--- src/rtl/msg_overlay_pkg.sv ---
// Shared constants for the message overlay: geometry, message ids, modes and glyph bitmaps.
// Bitmap rows are stored MSB-first, so bit BMP_W-1 is the leftmost cell (column 0).
package msg_overlay_pkg;

  localparam int BMP_W      = 20;
  localparam int BMP_H      = 20;
  localparam int NUM_MSG    = 4;
  localparam int SCALE_LOG2 = 3;
  localparam int MSG_W      = $clog2(NUM_MSG);
  localparam int ROW_W      = $clog2(BMP_H);
  localparam int COL_W      = $clog2(BMP_W);
  localparam int W_PIX      = BMP_W << SCALE_LOG2;
  localparam int H_PIX      = BMP_H << SCALE_LOG2;

  localparam logic [MSG_W-1:0] MSG_START = MSG_W'(0);
  localparam logic [MSG_W-1:0] MSG_LOSE  = MSG_W'(1);
  localparam logic [MSG_W-1:0] MSG_BLANK = MSG_W'(2);
  localparam logic [MSG_W-1:0] MSG_WIN   = MSG_W'(3);

  typedef enum logic [1:0] {
    MODE_STATIC = 2'b00,
    MODE_BLINK  = 2'b01,
    MODE_SLIDE  = 2'b10,
    MODE_RSVD   = 2'b11
  } mode_e;

  localparam logic [BMP_W-1:0] BITMAP [NUM_MSG][BMP_H] = '{
    '{20'hFFFFF, 20'h80001, 20'hBDEF5, 20'hA1245, 20'hA1245, 20'hBD245, 20'h85245,
      20'h85245, 20'hBD245, 20'h80001, 20'h80001, 20'hBDEF5, 20'hA1295, 20'hA1295,
      20'hBDEE5, 20'hA1285, 20'hA1285, 20'hBD285, 20'h80001, 20'hFFFFF},
    '{20'h00000, 20'h21E7F, 20'h21240, 20'h21240, 20'h21240, 20'h2127E, 20'h21242,
      20'h21242, 20'h3DE7F, 20'h00000, 20'h00000, 20'h7FFFE, 20'h40002, 20'h4FFF2,
      20'h40002, 20'h4FFF2, 20'h40002, 20'h7FFFE, 20'h00000, 20'h00000},
    '{default: '0},
    '{20'h00000, 20'h6DB6D, 20'h44924, 20'h44924, 20'h55B24, 20'h55924, 20'h7FB24,
      20'h2AB24, 20'h2AB24, 20'h00000, 20'h00000, 20'h0F0F0, 20'h1F8F8, 20'h3FCFC,
      20'h1F8F8, 20'h0F0F0, 20'h06060, 20'h00000, 20'hFFFFF, 20'h00000}
  };

endpackage

--- src/rtl/msg_glyph_rom.sv ---
// Registered glyph lookup: one bitmap cell per clock.
// Out-of-range indices read as dark so garbage coordinates can never produce X.
module msg_glyph_rom
  import msg_overlay_pkg::*;
(
  input  logic             clk,
  input  logic [MSG_W-1:0] i_msg,
  input  logic [ROW_W-1:0] i_row,
  input  logic [COL_W-1:0] i_col,
  output logic             o_bit
);

  logic w_in_range;
  assign w_in_range = ({1'b0, i_msg} < (MSG_W+1)'(NUM_MSG)) &&
                      (i_row < ROW_W'(BMP_H)) && (i_col < COL_W'(BMP_W));

  always_ff @(posedge clk) begin
    if (w_in_range) o_bit <= BITMAP[i_msg][i_row][COL_W'(BMP_W-1) - i_col];
    else            o_bit <= 1'b0;
  end

endmodule

--- src/rtl/msg_overlay.sv ---
// Bitmap message overlay: frame-synchronised message/mode switching, blink and slide-in,
// and a two-stage pixel pipeline producing the per-pixel overlay enable.
module msg_overlay
  import msg_overlay_pkg::*;
#(
  parameter int ORG_X        = 240,
  parameter int ORG_Y        = 160,
  parameter int BLINK_FRAMES = 30,
  parameter int SLIDE_STEP   = 4
) (
  input  logic             clk,
  input  logic             rst,
  input  logic [9:0]       i_px_x,
  input  logic [9:0]       i_px_y,
  input  logic             i_px_valid,
  input  logic             i_frame_start,
  input  logic             i_msg_req,
  input  logic [MSG_W-1:0] i_msg_sel,
  input  logic [1:0]       i_mode,
  output logic             o_msg_busy,
  output logic             o_overlay_on,
  output logic [MSG_W-1:0] o_cur_msg
);

  localparam int STAGES  = 2;
  localparam int SLIDE_W = $clog2(H_PIX + 1);
  localparam int BLK_W   = $clog2(BLINK_FRAMES + 1);
  localparam logic signed [10:0] ORG_X_S = 11'(ORG_X);
  localparam logic signed [10:0] ORG_Y_S = 11'(ORG_Y);
  localparam logic signed [10:0] W_PIX_S = 11'(W_PIX);
  localparam logic signed [10:0] H_PIX_S = 11'(H_PIX);

  logic [MSG_W-1:0]   r_cur_msg, r_pend_sel;
  mode_e              r_mode, r_pend_mode;
  logic               r_busy, r_visible;
  logic [BLK_W-1:0]   r_blink_cnt;
  logic [SLIDE_W-1:0] r_slide_off;

  // A request arriving on the frame_start cycle itself takes priority over the pending one.
  logic               w_apply;
  logic [MSG_W-1:0]   w_app_sel, w_app_msg;
  mode_e              w_app_mode;

  assign w_apply    = i_frame_start & (i_msg_req | r_busy);
  assign w_app_sel  = i_msg_req ? i_msg_sel : r_pend_sel;
  assign w_app_mode = i_msg_req ? mode_e'(i_mode) : r_pend_mode;
  assign w_app_msg  = ({1'b0, w_app_sel} >= (MSG_W+1)'(NUM_MSG)) ? MSG_BLANK : w_app_sel;

  always_ff @(posedge clk) begin
    if (rst) begin
      r_busy      <= 1'b0;
      r_pend_sel  <= '0;
      r_pend_mode <= MODE_STATIC;
      r_cur_msg   <= MSG_BLANK;
      r_mode      <= MODE_STATIC;
      r_blink_cnt <= '0;
      r_visible   <= 1'b1;
      r_slide_off <= '0;
    end else if (i_frame_start) begin
      r_busy <= 1'b0;
      if (w_apply) begin
        r_cur_msg   <= w_app_msg;
        r_mode      <= w_app_mode;
        r_blink_cnt <= '0;
        r_visible   <= 1'b1;
        r_slide_off <= (w_app_mode == MODE_SLIDE) ? SLIDE_W'(H_PIX) : '0;
      end else begin
        if (r_mode == MODE_BLINK) begin
          if (r_blink_cnt == BLK_W'(BLINK_FRAMES - 1)) begin
            r_blink_cnt <= '0;
            r_visible   <= ~r_visible;
          end else begin
            r_blink_cnt <= r_blink_cnt + BLK_W'(1);
          end
        end
        if (r_mode == MODE_SLIDE)
          r_slide_off <= (r_slide_off > SLIDE_W'(SLIDE_STEP)) ?
                         r_slide_off - SLIDE_W'(SLIDE_STEP) : '0;
      end
    end else if (i_msg_req) begin
      r_pend_sel  <= i_msg_sel;
      r_pend_mode <= mode_e'(i_mode);
      r_busy      <= 1'b1;
    end
  end

  // S1: window test and cell coordinates; the slide offset shifts the bitmap down.
  logic signed [10:0] w_dx, w_dy, w_slide_s, w_dy_rel;
  logic               w_in_win;

  assign w_dx      = $signed({1'b0, i_px_x}) - ORG_X_S;
  assign w_dy      = $signed({1'b0, i_px_y}) - ORG_Y_S;
  assign w_slide_s = $signed(11'(r_slide_off));
  assign w_dy_rel  = w_dy - w_slide_s;
  assign w_in_win  = i_px_valid && (w_dx >= 11'sd0) && (w_dx < W_PIX_S) &&
                     (w_dy >= w_slide_s) && (w_dy < H_PIX_S);

  logic [STAGES:1]  r_vld_pipe;
  logic [ROW_W-1:0] r_row;
  logic [COL_W-1:0] r_col;
  logic             w_rom_bit;

  always_ff @(posedge clk) begin
    if (rst) begin
      r_vld_pipe <= '0;
      r_row      <= '0;
      r_col      <= '0;
    end else begin
      r_vld_pipe[1] <= w_in_win;
      r_vld_pipe[2] <= r_vld_pipe[1] & r_visible;
      r_row         <= ROW_W'(w_dy_rel >>> SCALE_LOG2);
      r_col         <= COL_W'(w_dx >>> SCALE_LOG2);
    end
  end

  // S2: the ROM register and the gate register share the same edge.
  msg_glyph_rom u_rom (
    .clk   (clk),
    .i_msg (r_cur_msg),
    .i_row (r_row),
    .i_col (r_col),
    .o_bit (w_rom_bit)
  );

  assign o_overlay_on = r_vld_pipe[STAGES] & w_rom_bit;
  assign o_msg_busy   = r_busy;
  assign o_cur_msg    = r_cur_msg;

endmodule
--- config.mk ---
export PLATFORM = asap7
export DESIGN_NAME = msg_overlay
export DESIGN_NICKNAME = d
export VERILOG_FILES = /design/src/rtl/msg_overlay_pkg.sv /design/src/rtl/msg_glyph_rom.sv /design/src/rtl/msg_overlay.sv
export SDC_FILE = /design/constraint.sdc
export NUM_CORES = 1
export LEC_CHECK = 0
export BUFFER_PORTS_ARGS = -buffer_cell BUFx2_ASAP7_75t_R
export CORE_MARGIN = 0.75
export CORE_UTILIZATION = 55
export CORNER = BC
export CTS_CLUSTER_SIZE = 16
export DETAILED_ROUTE_END_ITERATION = 16
export MAX_ROUTING_LAYER = M5
export PLACE_DENSITY = 0.79
export SLEW_MARGIN = 20
export SYNTH_ARGS = -nofsm -noshare
export SYNTH_HDL_FRONTEND = slang
export SYNTH_SLANG_ARGS = --single-unit
--- constraint.sdc ---
# times in ps, capacitances in fF
create_clock -name clk -period 240 [get_ports clk]
set_input_delay 36 -clock clk [delete_from_list [all_inputs] [get_ports clk]]
set_output_delay 36 -clock clk [all_outputs]
set_load 2 [all_outputs]
--- asap7_excerpts/config.mk ---
# Some lines of asap7/config.mk
# A value set with ?= is a default, which the design's own settings replace.
export DONT_USE_CELLS          = *x1p*_ASAP7* *xp*_ASAP7*
export DONT_USE_CELLS          += SDF* ICG*
export PLACE_DENSITY ?= 0.60
export MIN_ROUTING_LAYER       ?= M2
export MIN_CLK_ROUTING_LAYER   ?= M4
export MAX_ROUTING_LAYER       ?= M7
--- asap7_excerpts/tech.lef ---
# Some lines of asap7/lef/asap7_tech_1x_201209.lef
LAYER M2
  TYPE ROUTING ;
  DIRECTION HORIZONTAL ;
  WIDTH 0.018 ;
  PITCH 0.045 0.036 ;
END M2
LAYER M3
  TYPE ROUTING ;
  DIRECTION VERTICAL ;
  PITCH 0.036 ;
  WIDTH 0.018 ;
END M3
LAYER M4
  TYPE ROUTING ;
  DIRECTION HORIZONTAL ;
  PITCH 0.048 ;
  WIDTH 0.024 ;
END M4
LAYER M5
  TYPE ROUTING ;
  DIRECTION VERTICAL ;
  PITCH 0.048 ;
  WIDTH 0.024 ;
END M5
LAYER M6
  TYPE ROUTING ;
  DIRECTION HORIZONTAL ;
  PITCH 0.064 ;
  WIDTH 0.032 ;
END M6
LAYER M7
  TYPE ROUTING ;
  DIRECTION VERTICAL ;
  PITCH 0.064 ;
  WIDTH 0.032 ;
  TYPE ROUTING ;
  DIRECTION VERTICAL ;
END M7
# Some lines of asap7/lef/asap7sc7p5t_28_R_1x_220121a.lef
SITE asap7sc7p5t
  CLASS CORE ;
  SIZE 0.054 BY 0.270 ;
END asap7sc7p5t
--- asap7_excerpts/setRC.tcl ---
# Some lines of asap7/setRC.tcl
# kohm/um and fF/um, for estimates until the routed wires are extracted.
set_layer_rc -layer M2 -resistance 4.62311E-02 -capacitance 1.84542E-01
set_layer_rc -layer M3 -resistance 3.63251E-02 -capacitance 1.53955E-01
set_layer_rc -layer M4 -resistance 2.03083E-02 -capacitance 1.89434E-01
set_layer_rc -layer M5 -resistance 1.93005E-02 -capacitance 1.71593E-01
set_layer_rc -layer M6 -resistance 1.18619E-02 -capacitance 1.76146E-01
set_layer_rc -layer M7 -resistance 1.25311E-02 -capacitance 1.47030E-01
set_wire_rc -signal -resistance 3.23151E-02 -capacitance 1.73323E-01
set_wire_rc -clock -resistance 5.13971E-02 -capacitance 1.44549E-01
--- asap7_excerpts/cells.lib ---
/* Parts of the Liberty data used for synthesis and timing (excerpt, values as in the source). It
   holds, for a selection of cell families, the type with the most total area after synthesis of run
   1. It also covers part of the worst setup path after synthesis of run 1. Some of that path's arcs
   have their delay table, with only the index points near the path's slews and loads. Of an arc's
   conditions, only those that set its delay on the path are kept. All files have the units and
   conditions of the first. Everything else is left out. */
/* asap7/lib/NLDM/asap7sc7p5t_AO_RVT_FF_nldm_211120.lib.gz */
library (asap7sc7p5t_AO_RVT_FF_nldm_211120) {
  delay_model : table_lookup;
  capacitive_load_unit (1,ff);
  leakage_power_unit : "1pW";
  time_unit : "1ps";
  voltage_unit : "1V";
  nom_temperature : 0;
  nom_voltage : 0.77;
  operating_conditions (PVT_0P77V_0C) {
    process : 1;
    temperature : 0;
    voltage : 0.77;
  }
  lu_table_template (delay_template_7x7_x1) {
    variable_1 : input_net_transition;
    variable_2 : total_output_net_capacitance;
  }
  cell (AO21x1_ASAP7_75t_R) {
    area : 0.08748;
    leakage_power () {
      value : 82.0151;
    }
    pin (Y) {
      direction : output;
      function : "(A1 * A2) + (B)";
    }
    pin (A1) {
      direction : input;
      capacitance : 0.620008;
      rise_capacitance : 0.620008;
      fall_capacitance : 0.611597;
    }
    pin (A2) {
      direction : input;
      capacitance : 0.634173;
      rise_capacitance : 0.634173;
      fall_capacitance : 0.634001;
    }
    pin (B) {
      direction : input;
      capacitance : 0.634463;
      rise_capacitance : 0.626818;
      fall_capacitance : 0.634463;
    }
  }
  cell (AO32x1_ASAP7_75t_R) {
    area : 0.11664;
    pin (Y) {
      direction : output;
      function : "(A1 * A2 * A3) + (B1 * B2)";
      timing () {
        related_pin : "B1";
        timing_sense : positive_unate;
        timing_type : combinational;
        when : "(A1 * A2 * !A3 * B2)";
        cell_fall (delay_template_7x7_x1) {
          index_1 ("5, 10");
          index_2 ("0.72, 1.44");
          values ( \
            "20.4311, 22.8672", \
            "21.7358, 24.1981" \
          );
        }
      }
    }
    pin (A1) {
      direction : input;
      capacitance : 0.555933;
      rise_capacitance : 0.551033;
      fall_capacitance : 0.555933;
    }
    pin (A2) {
      direction : input;
      capacitance : 0.469737;
      rise_capacitance : 0.469737;
      fall_capacitance : 0.466388;
    }
    pin (A3) {
      direction : input;
      capacitance : 0.517448;
      rise_capacitance : 0.517448;
      fall_capacitance : 0.513832;
    }
    pin (B1) {
      direction : input;
      capacitance : 0.485909;
      rise_capacitance : 0.485159;
      fall_capacitance : 0.485909;
    }
    pin (B2) {
      direction : input;
      capacitance : 0.443089;
      rise_capacitance : 0.443089;
      fall_capacitance : 0.437955;
    }
  }
}
/* asap7/lib/NLDM/asap7sc7p5t_INVBUF_RVT_FF_nldm_220122.lib.gz */
library (asap7sc7p5t_INVBUF_RVT_FF_nldm_211120) {
  lu_table_template (delay_template_7x7_x1) {
    variable_1 : input_net_transition;
    variable_2 : total_output_net_capacitance;
  }
  cell (BUFx6f_ASAP7_75t_R) {
    area : 0.1458;
    pin (Y) {
      direction : output;
      function : "A";
      timing () {
        related_pin : "A";
        timing_sense : positive_unate;
        timing_type : combinational;
        cell_fall (delay_template_7x7_x1) {
          index_1 ("10, 20, 40, 80");
          index_2 ("5.76, 11.52");
          values ( \
            "14.9841, 17.745", \
            "18.0847, 20.795", \
            "22.59, 25.426", \
            "28.9333, 31.9833" \
          );
        }
      }
    }
    pin (A) {
      direction : input;
      capacitance : 1.33316;
      rise_capacitance : 1.33316;
      fall_capacitance : 1.32962;
    }
  }
}
/* asap7/lib/NLDM/asap7sc7p5t_OA_RVT_FF_nldm_211120.lib.gz */
library (asap7sc7p5t_OA_RVT_FF_nldm_211120) {
  lu_table_template (delay_template_7x7_x1) {
    variable_1 : input_net_transition;
    variable_2 : total_output_net_capacitance;
  }
  cell (OA211x2_ASAP7_75t_R) {
    area : 0.11664;
    pin (Y) {
      direction : output;
      function : "(A1 * B * C) + (A2 * B * C)";
      timing () {
        related_pin : "C";
        timing_sense : positive_unate;
        timing_type : combinational;
        when : "(A1 * A2 * B)";
        cell_fall (delay_template_7x7_x1) {
          index_1 ("5, 10");
          index_2 ("1.44, 2.88");
          values ( \
            "27.1437, 30.0481", \
            "28.6706, 31.5883" \
          );
        }
      }
    }
    pin (A1) {
      direction : input;
      capacitance : 0.541166;
      rise_capacitance : 0.536639;
      fall_capacitance : 0.541166;
    }
    pin (A2) {
      direction : input;
      capacitance : 0.570419;
      rise_capacitance : 0.570067;
      fall_capacitance : 0.570419;
    }
    pin (B) {
      direction : input;
      capacitance : 0.437017;
      rise_capacitance : 0.437017;
      fall_capacitance : 0.430291;
    }
    pin (C) {
      direction : input;
      capacitance : 0.447261;
      rise_capacitance : 0.447261;
      fall_capacitance : 0.439142;
    }
  }
  cell (OA21x2_ASAP7_75t_R) {
    area : 0.10206;
    leakage_power () {
      value : 118.393;
    }
    pin (Y) {
      direction : output;
      function : "(A1 * B) + (A2 * B)";
    }
    pin (A1) {
      direction : input;
      capacitance : 0.618357;
      rise_capacitance : 0.61012;
      fall_capacitance : 0.618357;
    }
    pin (A2) {
      direction : input;
      capacitance : 0.64849;
      rise_capacitance : 0.64849;
      fall_capacitance : 0.648421;
    }
    pin (B) {
      direction : input;
      capacitance : 0.636321;
      rise_capacitance : 0.636321;
      fall_capacitance : 0.629252;
    }
  }
}
/* asap7/lib/NLDM/asap7sc7p5t_SIMPLE_RVT_FF_nldm_211120.lib.gz */
library (asap7sc7p5t_SIMPLE_RVT_FF_nldm_250407) {
  lu_table_template (delay_template_7x7) {
    variable_1 : input_net_transition;
    variable_2 : total_output_net_capacitance;
  }
  cell (AND2x2_ASAP7_75t_R) {
    area : 0.08748;
    cell_leakage_power : 91.3895;
    leakage_power () {
      value : 91.3895;
    }
    pin (Y) {
      direction : output;
      function : "(A * B)";
    }
    pin (A) {
      direction : input;
      capacitance : 0.565527;
      rise_capacitance : 0.565527;
      fall_capacitance : 0.554236;
    }
    pin (B) {
      direction : input;
      capacitance : 0.577011;
      rise_capacitance : 0.576139;
      fall_capacitance : 0.577011;
    }
  }
  cell (AND4x2_ASAP7_75t_R) {
    area : 0.11664;
    pin (Y) {
      direction : output;
      function : "(A * B * C * D)";
      timing () {
        related_pin : "B";
        timing_sense : positive_unate;
        timing_type : combinational;
        cell_fall (delay_template_7x7) {
          index_1 ("5, 10, 20");
          index_2 ("1.44, 2.88");
          values ( \
            "12.6639, 14.7813", \
            "14.3903, 16.5106", \
            "17.5055, 19.64" \
          );
        }
      }
    }
    pin (A) {
      direction : input;
      capacitance : 0.656848;
      rise_capacitance : 0.655768;
      fall_capacitance : 0.656848;
    }
    pin (B) {
      direction : input;
      capacitance : 0.613642;
      rise_capacitance : 0.613642;
      fall_capacitance : 0.602716;
    }
    pin (C) {
      direction : input;
      capacitance : 0.611367;
      rise_capacitance : 0.611367;
      fall_capacitance : 0.600087;
    }
    pin (D) {
      direction : input;
      capacitance : 0.629098;
      rise_capacitance : 0.629098;
      fall_capacitance : 0.616871;
    }
  }
  cell (OR2x2_ASAP7_75t_R) {
    area : 0.08748;
    pin (Y) {
      direction : output;
      function : "(A) + (B)";
      timing () {
        related_pin : "B";
        timing_sense : positive_unate;
        timing_type : combinational;
        cell_fall (delay_template_7x7) {
          index_1 ("5, 10, 20");
          index_2 ("1.44, 2.88");
          values ( \
            "16.225, 18.6723", \
            "17.7157, 20.1673", \
            "20.7449, 23.1828" \
          );
        }
      }
    }
    pin (A) {
      direction : input;
      capacitance : 0.574119;
      rise_capacitance : 0.561511;
      fall_capacitance : 0.574119;
    }
    pin (B) {
      direction : input;
      capacitance : 0.572042;
      rise_capacitance : 0.572042;
      fall_capacitance : 0.571471;
    }
  }
}
/* asap7/lib/NLDM/asap7sc7p5t_SEQ_RVT_FF_nldm_220123.lib */
library (asap7sc7p5t_SEQ_RVT_FF_nldm_220123) {
  lu_table_template (delay_template_7x7) {
    variable_1 : input_net_transition;
    variable_2 : total_output_net_capacitance;
  }
  cell (DFFHQNx1_ASAP7_75t_R) {
    area : 0.2916;
    leakage_power () {
      value : 150.698;
    }
    pin (QN) {
      direction : output;
      function : "IQN";
      timing () {
        related_pin : "CLK";
        timing_sense : non_unate;
        timing_type : rising_edge;
        cell_fall (delay_template_7x7) {
          index_1 ("5, 10");
          index_2 ("1.44, 2.88, 5.76, 11.52");
          values ( \
            "35.789, 41.5655, 50.4255, 65.2031", \
            "37.3171, 43.095, 51.954, 66.7169" \
          );
        }
      }
    }
    pin (CLK) {
      direction : input;
      capacitance : 0.52201;
      rise_capacitance : 0.517449;
      fall_capacitance : 0.52201;
    }
    pin (D) {
      direction : input;
      capacitance : 0.62135;
      rise_capacitance : 0.62135;
      fall_capacitance : 0.619256;
    }
    ff (IQN,IQNN) {
      clocked_on : "CLK";
      next_state : "!D";
    }
  }
}
======== Word-level counts from Yosys, hierarchy flattened ========
Cells that the tools add are included.
operators by class
  add/subtract/negate cells ............... 6
  $lt $le $gt $ge ......................... 10
  eq/ne operators ......................... 4
  mux-type cells .......................... 20
  bitwise logic cells ..................... 7
  reduce and logical (&&, ||, !) cells .... 13
operator list
  cell                                                                             count
  400-bit binary-select mux with 2-bit select                                      1
  400-bit 2-to-1 mux                                                               2
  20-bit binary-select mux with 5-bit select                                       1
  20-bit 2-to-1 mux                                                                2
  8-bit 2-to-1 mux                                                                 4
  11-bit by 9-bit < comparator with 1-bit output, second input constant            2
  10-bit by 8-bit subtractor with 11-bit output, second input constant             2
  5-bit 2-to-1 mux                                                                 3
  11-bit by 1-bit >= comparator with 1-bit output, second input constant           1
  11-bit by 9-bit >= comparator with 1-bit output                                  1
  5-bit < comparator, second input constant                                        2
  8-bit by 3-bit greater-than comparator with 1-bit output, second input constant  1
  8-bit by 3-bit subtractor with 8-bit output, second input constant               1
  8-bit subtractor                                                                 1
  6-bit >= comparator, second input constant                                       1
  5-bit by 6-bit < comparator with 1-bit output, second input constant             1
  5-bit NOT with 6-bit output                                                      1
  2-bit AND reduction                                                              3
  2-bit nonzero test                                                               3
  5-bit by 1-bit adder with 5-bit output, second input constant                    1
  1-bit binary-select mux with 5-bit select                                        1
  5-bit == test, second input constant                                             1
  1-bit logical AND                                                                5
  5-bit subtractor, first input constant                                           1
  other kinds (11)                                                                 18
storage, ports and cells
  flip-flop bits (word level) ............. 36
  input bits .............................. 29
  output and inout bits ................... 4
  word-level logic and storage cells ...... 72

======== Logic depth before layout (Yosys ltp) ========
Gate-level depths: netlist of run 1.
  depth in word-level cells ............... 9
  depth in mapped cells ................... 11
  depth with buffers taken out ............ 8

======== By module ========
Synthesis of run 1 repeated with hierarchy kept, for this count alone.
unflattened totals
  cells, all modules ...................... 520
  area, all modules ....................... 56.775 um2
by module, submodules not included
  module         times used  cells an instance  area an instance (um2)  seq. area each (um2)
  msg_overlay    1           232                28.825                  9.623
  msg_glyph_rom  1           288                27.950                  0.292

======== Least setup slack after synthesis of run 1 ========
Ideal clock, no wire load.
  path kind ............................... register to register
  start ................................... reg r_cur_msg[0], in the netlist o_cur_msg[0]
  end ..................................... reg u_rom.o_bit
  library setup time ...................... 9.2 ps
  arrival time ............................ 235.0 ps
  required time ........................... 230.8 ps
  path slack .............................. -4.2 ps
  cell stages (with the launch flop) ...... 10
  buffers on the path ..................... 1
  period minus slack after synthesis ...... 244.2 ps
  cells stage by stage .................... DFFHQNx1 -> BUFx6f -> AND4x2 -> OR2x2 -> AO221x1 -> OA211x2 -> OA211x2 -> OA211x2 -> AO221x1 -> AO32x1
between the ends
  longest elaborated chain between the ends .. 9
ends and longest elaborated chain
  item                                                   RTL line             source
  start, declared                                        msg_overlay.sv:33    logic [MSG_W-1:0] r_cur_msg, r_pend_sel;
  start signal, assigned                                 msg_overlay.sv:62    r_cur_msg <= w_app_msg;
  2-bit NOT with 3-bit output (implied by the code)      msg_glyph_rom.sv:18  if (w_in_range) o_bit <= BITMAP[i_msg][i_row][COL_W'(BMP_W-1) - i_col];
  400-bit binary-select mux with 2-bit select            msg_glyph_rom.sv:18
  400-bit 2-to-1 mux (implied by the code) (2 in a row)  msg_glyph_rom.sv:18
  20-bit binary-select mux with 5-bit select             msg_glyph_rom.sv:18
  20-bit 2-to-1 mux (implied by the code) (2 in a row)   msg_glyph_rom.sv:18
  1-bit binary-select mux with 5-bit select              msg_glyph_rom.sv:18
  1-bit 2-to-1 mux (implied by the code)                 msg_glyph_rom.sv:18
  end signal, assigned                                   msg_glyph_rom.sv:18
  end, declared                                          msg_glyph_rom.sv:10  output logic o_bit
Every way passes these cells. The select of a mux whose other input is x is not followed.
A chain may end at the register's enable or synchronous reset.

======== Worst setup path in the final report of run 1 ========
  start ................................... reg r_row[2]
  end ..................................... reg u_rom.o_bit
between the ends
  longest elaborated chain between the ends .. 6
  elaborated cells on any way between the ends .. 8
  classes of those cells .................. 1 x order compare; 5 x mux; 1 x bitwise; 1 x reduce/logical
ends and longest elaborated chain
  item                                                  RTL line             source
  start, declared                                       msg_overlay.sv:99    logic [ROW_W-1:0] r_row;
  start signal, assigned                                msg_overlay.sv:111   r_row <= ROW_W'(w_dy_rel >>> SCALE_LOG2);
  5-bit NOT with 6-bit output (implied by the code)     msg_glyph_rom.sv:18
  20-bit binary-select mux with 5-bit select            msg_glyph_rom.sv:18
  20-bit 2-to-1 mux (implied by the code) (2 in a row)  msg_glyph_rom.sv:18
  1-bit binary-select mux with 5-bit select             msg_glyph_rom.sv:18
  1-bit 2-to-1 mux (implied by the code)                msg_glyph_rom.sv:18
Several ways; a longest one is shown, not always the timed one. The select of a mux whose other input is x is not followed.

======== The excerpt's cells in the synthesized netlist of run 1 ========
instances and area
  cell type                      count  area of all instances (um2)
  DFFHQNx1                       34     9.914
  AO21x1                         45     3.937
  OA21x2                         31     3.164
  OA211x2                        25     2.916
  AND2x2                         30     2.624
  OR2x2                          11     0.962
  AO32x1                         6      0.700
  BUFx6f                         4      0.583
  AND4x2                         1      0.117
  types not in the excerpt (29)  235    22.978
  all cells                      422    47.895

======== Slew, load and delay along the worst setup path after synthesis of run 1 ========
Ideal clock, no wire load.
launch
  path kind ............................... register to register
  launch clock arrival .................... 0.0 ps
arcs
  cell type  pins       edges         input transition (ps)  fanout  load capacitance (fF)  arc delay (ps)  arrival at the output (ps)
  DFFHQNx1   CLK -> QN  rise -> fall  0.0                    3       4.24                   44.2            44.2
  BUFx6f     A -> Y     fall -> fall  31.1                   10      7.38                   21.4            65.6
  AND4x2     B -> Y     fall -> fall  10.5                   3       2.44                   16.0            81.6
  OR2x2      B -> Y     fall -> fall  9.3                    2       1.15                   17.0            98.6
  AO221x1    C -> Y     fall -> fall  7.5                    1       0.44                   20.5            119.1
  OA211x2    C -> Y     fall -> fall  7.7                    1       0.57                   26.2            145.3
  OA211x2    A2 -> Y    fall -> fall  9.1                    1       0.44                   21.4            166.7
  OA211x2    C -> Y     fall -> fall  8.7                    1       0.53                   26.5            193.2
  AO221x1    C -> Y     fall -> fall  9.0                    1       0.49                   21.0            214.2
  AO32x1     B1 -> Y    fall -> fall  7.7                    1       0.62                   20.8            235.0
end of the path
  arrival time ............................ 235.0 ps
  required time ........................... 230.8 ps
  path slack .............................. -4.2 ps

==> summary.md, run 1 <==
| Metric | Value |
|---|---|
| Setup CP Type | `flip-flop to flip-flop` |
| TritonCTS Buffers | `5` |
| Reg2reg start | `r_row[2]$_SDFF_PP0_` |
| Critical Path AT | `271 ps` |
| Die X | `10.83 µm` |
| Post-synth cell types | `38` |
| Sequential area share after synthesis | `0.2070` |
| CTS-repair resized insts | `0` |
| Combinational power share | `0.436` |
| Synthesized area | `roughly 48 µm²` |
| Total gr overflow | `0` |
| Avg Inst Size Synth | `between 0.1 and 0.15 µm²` |
| Crit path launch type | `flip-flop` |
| Worst setup margin | `0.03231 ps` |
| # setup viols final | `0` |
| P_leak | `between 0.03 and 0.04 µW` |
| Worst-Skew Late Latency | `38 ps` |
| CTS tree | `built` |
| Fin crit share | `0.9999` |
| Tot Pwr | `694.7 µW` |
| Most common cell after layout, fill and taps aside | `AO21x1` |
| Synthesized Nets | `around 450` |
| Nets | `502` |
| NetSw | `222.2 µW` |
| Total number of vias | `4007` |
| DPL Wire Length | `788.6 µm` |
| RSZ-0062 raised after global routing | `yes` |
| Reg-to-reg setup timing slack | `between 0.03 and 0.04 ps` |
| Rel. slew slack | `0.8176` |
| CP endpoint kind | `flip-flop` |
| Reg power frac | `0.342` |
| Core area | `85.26 µm²` |
| Iter 0 DRT Violations | `119` |
| Clk pin slew, worst setup/hold paths | `23 ps` |
| Crit. Startpoint | `r_row[2]$_SDFF_PP0_` |
| Port Buffers | `27` |
| Pwr/cell area | `12630 nW/µm²` |
| Min-Delay Path Class | `primary input to flip-flop` |
| Status | `finished, final reports clean` |
| Global-route wire length before repair | `1682 µm` |
| Die height | `10.83 µm` |
| Max Clk Rate | `between 4000 and 5000 MHz` |
| Rows | `34` |
| ANT nets after route | `0` |
| Yosys reg bits | `34` |
| Final wirelength | `just over 1000 µm` |
| Hold depth | `2` |
| Maxcap violations | `0` |
| Reg2reg end | `u_rom.o_bit$_SDFF_PN0_` |
| Antenna Cells | `0` |
| Post-route minimum period | `240.0 ps` |
| End point of the critical path | `u_rom.o_bit$_SDFF_PN0_` |
| Crit-path max FO | `8` |
| Htree depth | `2` |
| Remaining DRCs | `0` |
| Most frequent cells in the layout | `45 x AO21x1, 40 x BUFx3, 34 x DFFHQNx1` |
| Largest net degree at the start of global routing | `22` |
| Die area | `117.3 µm²` |
| Internal power | `472.5 µW` |
| Pre-CTS WS | `-2.480 ps` |
| Fin. max-slew vios | `0` |
| Clk pwr share | `0.223` |
| Final hold violation count | `0` |
| Top_reg_cell synth | `DFFHQNx1` |
| IO Pins | `33` |
| CTS root buf | `BUFx2` |
| Yosys Warn Count | `1` |
| Avg WL per Cell | `1.876 µm` |
| Peak VDD IR | `3.951 mV` |
| R2R depth | `10` |
| Placed Cells | `533` |
| Layout cell share with drive strength beyond 1 | `0.4630` |
| Vias in the first global route | `3738` |
| CTS sink cnt | `34` |
| Fillers | `468` |
| First-pass DRT Iterations | `4` |
| GP Congestion | `0.7075` |
| Post-synth ARST share | `0` |
| GRT Total Usage | `0.1361` |
| Worst-margin pin slew | `58.37 ps` |
| Clk_skew | `between 3 and 4 ps` |
| CP required | `around 270 ps` |
| Deepest clock path buffer count | `2` |
| Switching Share | `0.3199` |
| Area growth syn-to-layout | `14.83%` |
| Starting density of the core | `0.5617` |
| Vias per Instance | `7.407` |
| Number of non-filler instances in the completed layout | `541` |
| Synth Instances | `422` |
metrics by stage:
stage | hold WS (ps) | TNS [ps] | utilization | area [µm²]
floorplan | 32.40 | -1.186 | - | 47.90
global placement | 38.82 | -1.080 | 0.6336 | 54.02
detailed placement | 39.34 | -2.480 | 0.6336 | 54.02
CTS | 7.708 | 0 | 0.6433 | 54.85
finish | 7.793 | 0 | 0.6450 | 55.00
global route | 5.611 | -6.171 | 0.6450 | 55.00
worst min-delay path by stage:
stage | endpoint | from | slack, ps
6_report | r_col[0]$_SDFF_PP0_ | i_px_x[3] | 8
5_1_grt | r_col[0]$_SDFF_PP0_ | i_px_x[3] | 6
4_1_cts | r_col[0]$_SDFF_PP0_ | i_px_x[3] | 8
3_5_place_dp | r_vld_pipe[2]$_SDFF_PP0_ | r_vld_pipe[1]$_SDFF_PP0_ | 39
3_3_place_gp | r_vld_pipe[2]$_SDFF_PP0_ | r_vld_pipe[1]$_SDFF_PP0_ | 39
2_1_floorplan | r_col[1]$_SDFF_PP0_ | i_px_x[4] | 32
area by class of cell:
type                       instances  area [µm²]  share of cell area
multi-input combinational        324       33.75              0.6137
sequential                        34       9.914              0.1803
timing repair buffer              79       7.217              0.1312
tap                               68       1.983             0.03606
inverter                          29       1.298             0.02359
clock buffer                       7      0.8311             0.01511
power groups by stage:
stage | Clock [µW] | Sequential, µW | Combinational [µW]
floorplan | 0 | 242 | 241
global placement | 0 | 246 | 295
detailed placement | 0 | 246 | 298
CTS | 155 | 238 | 298
global route | 162 | 238 | 314
finish | 155 | 237 | 303
sequential cells by signal, indices dropped and copies added, names as in the netlist:
register,count
o_cur_msg,2
o_msg_busy,1
r_blink_cnt,5
r_col,5
r_mode,2
r_pend_mode,2
r_pend_sel,2
r_row,5
r_slide_off,6
r_visible,1
r_vld_pipe,2
u_rom.o_bit,1
layer usage:
layer / vias up / wire [µm] / global-route usage
M3: 252 / 506 / 0.2155
M2: 2108 / 384 / 0.2482
M4: 36 / 102 / 0.02509
M1: 1611 / - / -
M7: - / 0 / -
M6: 0 / 0 / -
M5: 0 / 21 / 0.01602
cell usage after synthesis, types with 2 or more instances:
library cell | n | area share
XOR2x2 | 6 | 0.020
BUFx6f | 4 | 0.012
OAI21x1 | 5 | 0.012
BUFx2 | 25 | 0.038
INVx1 | 27 | 0.025
OR5x1 | 4 | 0.0097
NOR2x1 | 17 | 0.031
BUFx3 | 6 | 0.011
OR2x2 | 11 | 0.020
OR4x1 | 4 | 0.0085
OA211x2 | 25 | 0.061
AO32x1 | 6 | 0.015
AOI21x1 | 5 | 0.012
INVx2 | 2 | 0.0024
AND3x1 | 30 | 0.055
AND4x1 | 8 | 0.017
AOI211x1 | 4 | 0.015
AOI221x1 | 2 | 0.0085
DFFHQNx1 | 34 | 0.21
NAND2x1 | 26 | 0.047
OA21x2 | 31 | 0.066
AND2x2 | 30 | 0.055
AO221x1 | 5 | 0.015
AO21x1 | 45 | 0.082
MAJx2 | 5 | 0.014
AND5x1 | 3 | 0.0073
AOI22x1 | 2 | 0.0061
OR3x1 | 25 | 0.046
XNOR2x2 | 16 | 0.054
critical path, stage by stage (launching register included):
cell and delay, ps:
DFFHQNx1 49, BUFx3 20, NAND2x2 7, BUFx6f 15, OA211x2 26, OR3x1 22
AOI221x1 15, OR3x1 14, AND5x1 28, AO221x1 18, AO32x1 17
cell families after synthesis:
logic type / after synthesis / synth area share
XOR/XNOR: 22 / 0.07367
buffers and inverters: 64 / 0.08828
flip-flops: 34 / 0.2070
AO/OA/AOI/OAI: 135 / 0.3090
AND/OR/NAND/NOR: 162 / 0.3084
adder cells (fa/ha/maj): 5 / 0.01370
repair_timing:
item,CTS,global route
endpoints found under the setup margin,0,1
hold endpoints to repair,0,0
hold buffers,0,0
setup buffers,0,1
Power figures use the tool's default switching activity.
==> inputs of run 2 (changes only) <==
--- a/config.mk
+++ b/config.mk
@@ -5,6 +5,7 @@
 export SDC_FILE = /design/constraint.sdc
 export NUM_CORES = 1
 export LEC_CHECK = 0
+export ABC_AREA = 1
 export BUFFER_PORTS_ARGS = -buffer_cell BUFx2_ASAP7_75t_R
 export CORE_MARGIN = 0.75
 export CORE_UTILIZATION = 55
==> summary.md, run 2 <==
| Metric | Value |
|---|---|
| ANT nets after route | `0 (unchanged)` |
| Vias in the first global route | `3793 (was 3738)` |
| Remaining DRCs | `0 (unchanged)` |
| Largest net degree at the start of global routing | `23 (was 22)` |
| Port Buffers | `27 (unchanged)` |
| Post-route minimum period | `230.1 ps (was 240.0 ps)` |
| CTS sink cnt | `34 (unchanged)` |
| Synth Instances | `474 (was 422)` |
| GP Congestion | `0.6649 (was 0.7075)` |
| Rows | `35 (was 34)` |
| Pre-CTS WS | `13.74 ps (was -2.480 ps)` |
| Global-route wire length before repair | `1679 µm (was 1682 µm)` |
| Iter 0 DRT Violations | `55 (was 119)` |
| Deepest clock path buffer count | `2 (unchanged)` |
| Total number of vias | `3923 (was 4007)` |
| Nets | `534 (was 502)` |
| DPL Wire Length | `827.7 µm (was 788.6 µm)` |
| Top delay family on crit path | `simple AND/OR/NAND/NOR gates (was compound AO/OA/AOI/OAI gates)` |
| # setup viols final | `0 (unchanged)` |
| CTS tree | `built (unchanged)` |
| Maxcap violations | `0 (unchanged)` |
| Crit-path max FO | `13 (was 8)` |
| Critical path, cell by cell | `BUFx6f, NOR2x2, NAND2x2, AND2x4, OAI21x1, NAND2x2, AND2x4, AOI21x1, AOI21x1, NOR2x1, NOR2x1, OAI21x1 (was BUFx3, NAND2x2, BUFx6f, OA211x2, OR3x1, AOI221x1, OR3x1, AND5x1, AO221x1, AO32x1)` |
| CP endpoint kind | `flip-flop (unchanged)` |
| Crit path launch type | `flip-flop (unchanged)` |
| Crit-path slowest cell | `DFFHQNx1 (unchanged)` |
| Setup_tns | `0 ps (unchanged)` |
| Share of the synthesized area in the top cell type | `0.1906 (was 0.2070)` |
| Footprint of the multi-input gates | `36.61 µm² (was 33.75 µm²)` |
| Fillers | `504 (was 468)` |
| CTS root buf | `BUFx2 (unchanged)` |
| Layout cell share with drive strength beyond 1 | `0.2964 (was 0.4630)` |
| Critical Path AT | `259 ps (was 271 ps)` |
| P_leak | `0.03671 µW (was 0.03903 µW)` |
| Most frequent cells in the layout | `55 x NAND2x1, 54 x INVx1, 47 x OAI21x1 (was 45 x AO21x1, 40 x BUFx3, 34 x DFFHQNx1)` |
| Hold slack final | `5.851 ps (was 7.793 ps)` |
| Hold depth | `2 (unchanged)` |
| Worst path depth | `12 (was 10)` |
| Die area | `126.0 µm² (was 117.3 µm²)` |
| Die height | `11.22 µm (was 10.83 µm)` |
| Die X | `11.22 µm (was 10.83 µm)` |
| RSZ-0062 raised after global routing | `no (was yes)` |
| Total gr overflow | `0 (unchanged)` |
| Sequential area share after synthesis | `0.1906 (was 0.2070)` |
| Fin area | `56.42 µm² (was 55.00 µm²)` |
| FF/Latch Area | `9.914 µm² (unchanged)` |
| TritonCTS Buffers | `5 (unchanged)` |
| Top_reg_cell synth | `DFFHQNx1 (unchanged)` |
| Worst path bufs/invs | `1 (was 2)` |
| Synth top cells by count | `55 x NAND2x1, 54 x INVx1, 47 x OAI21x1 (was 45 x AO21x1, 34 x DFFHQNx1, 31 x OA21x2)` |
| Fin. max-slew vios | `0 (unchanged)` |
| # hold bufs at CTS | `0 (unchanged)` |
| Pwr/cell area | `13060 nW/µm² (was 12630 nW/µm²)` |
| Setup CP Type | `flip-flop to flip-flop (unchanged)` |
| Post-Place Cell Area | `55.52 µm² (was 54.02 µm²)` |
| GRT Total Usage | `0.1326 (was 0.1361)` |
| DR WL M3 | `541 µm (was 506 µm)` |
| Slowest stage delay, CP | `40 ps (was 49 ps)` |
| Top cells by area, synth | `DFFHQNx1 19%, OAI21x1 11%, AOI21x1 9.9% (was DFFHQNx1 21%, AO21x1 8.2%, OA21x2 6.6%)` |
| Final hold violation count | `0 (unchanged)` |
| Area growth syn-to-layout | `8.494% (was 14.83%)` |
| Antenna Cells | `0 (unchanged)` |
| Starting density of the core | `0.5694 (was 0.5617)` |
| Largest register FFs | `6 (unchanged)` |
| Yosys Warn Count | `1 (unchanged)` |
| Most common cell after layout, fill and taps aside | `NAND2x1 (was AO21x1)` |
| Htree depth | `2 (unchanged)` |
| Worst setup margin | `9.942 ps (was 0.03231 ps)` |
| Synthesized Nets | `503 (was 451)` |
| Yosys reg bits | `34 (unchanged)` |
| Worst-Skew Late Latency | `39 ps (was 38 ps)` |
| Max Clk Rate | `4347 MHz (was 4167 MHz)` |
| M2 WL | `355 µm (was 384 µm)` |
| Core area | `91.34 µm² (was 85.26 µm²)` |
| Area leader, netlist | `DFFHQNx1 (unchanged)` |
| Post-synth ARST share | `0 (unchanged)` |
| Min-Delay Path Class | `primary input to flip-flop (unchanged)` |
| Avg Inst Size Synth | `0.1097 µm² (was 0.1135 µm²)` |
| First-pass DRT Iterations | `3 (was 4)` |
| M4 WL post-DR | `84 µm (was 102 µm)` |
| Vias per Instance | `6.811 (was 7.407)` |
| Final wirelength | `998 µm (was 1015 µm)` |
| IO Pins | `33 (unchanged)` |
| Worst-margin pin slew | `98.75 ps (was 58.37 ps)` |
| CP required | `269 ps (was 271 ps)` |
| Reg with most FFs | `r_slide_off (unchanged)` |
| Postcts setup bufs | `0 (unchanged)` |
| Synthesized area | `52.01 µm² (was 47.90 µm²)` |
| Peak VDD IR | `3.751 mV (was 3.951 mV)` |
| Clk_skew | `3.889 ps (was 3.978 ps)` |
| R2R depth | `12 (was 10)` |
| Post-synth cell types | `40 (was 38)` |
| Status | `finished, final reports clean (unchanged)` |
| Clk pin slew, worst setup/hold paths | `26 ps (was 23 ps)` |
| Top-count cell post-synth | `NAND2x1 (was AO21x1)` |
| Rel. slew slack | `0.6914 (was 0.8176)` |
| DR top layer | `M5 (unchanged)` |
| Fin crit share | `0.9586 (was 0.9999)` |
| CTS-repair resized insts | `0 (unchanged)` |
| Avg WL per Cell | `1.733 µm (was 1.876 µm)` |
[run 2: worst register-to-register path: stages, from the launching register on]
cell      delay [ps]
DFFHQNx1          40
BUFx6f            23
NOR2x2            30
NAND2x2           16
AND2x4            18
OAI21x1           16
NAND2x2           13
AND2x4            18
AOI21x1            9
AOI21x1            9
NOR2x1            11
NOR2x1             9
OAI21x1           10
[run 2: where the power goes]
part / internal (µW) / switching, µW / total [µW]
clock network: 86.6 / 77.3 / 164
registers: 228 / 11.3 / 239
logic: 131 / 203 / 334
total: 445 / 291 / 737
[run 2: logic make-up (layout without fill, tap and decap cells)]
kind of cell / Yosys count / in the layout / synth area share
simple gates: 182 / 182 / 0.3280
compound gates: 161 / 161 / 0.3454
buf+inv: 87 / 119 / 0.1054
fa+ha+maj: 2 / 2 / 0.005046
xor+xnor: 8 / 8 / 0.02551
flops: 34 / 34 / 0.1906
[run 2: cell type report]
type                    instances  share of cell area
multi-input cells             353              0.6488
flip-flops and latches         34              0.1757
repair buffers                 47             0.06899
inverters                      64             0.05426
well taps                      70             0.03618
clock buffers                   7             0.01473
clock inverters                 1            0.001292
[run 2: path summary, 6_finish.rpt]
check | slack [ps] | start | end
setup / recovery | 10 | o_cur_msg[0]$_SDFFE_PP0P_ | u_rom.o_bit$_SDFF_PN0_
setup reg to reg | 10 | o_cur_msg[0]$_SDFFE_PP0P_ | u_rom.o_bit$_SDFF_PN0_
hold reg to reg | 37 | r_vld_pipe[1]$_SDFF_PP0_ | r_vld_pipe[2]$_SDFF_PP0_
hold / removal | 6 | i_px_x[4] | r_col[1]$_SDFF_PP0_
[run 2: routing by layer]
layer / global-route usage / vias up
M2: 0.2238 / 2078
M5: 0.01879 / 0
M7: - / -
M4: 0.01778 / 24
M3: 0.2284 / 198
M1: - / 1623
M6: - / 0
[run 2: metrics by stage]
stage | instances | power, µW | utilization
2_1_floorplan | 474 | 542.1 | -
3_3_place_gp | 568 | 575.9 | 0.6078
3_5_place_dp | 568 | 579.6 | 0.6078
4_1_cts | 576 | 736.7 | 0.6177
5_1_grt | 576 | 759.3 | 0.6177
6_report | 576 | 736.8 | 0.6177
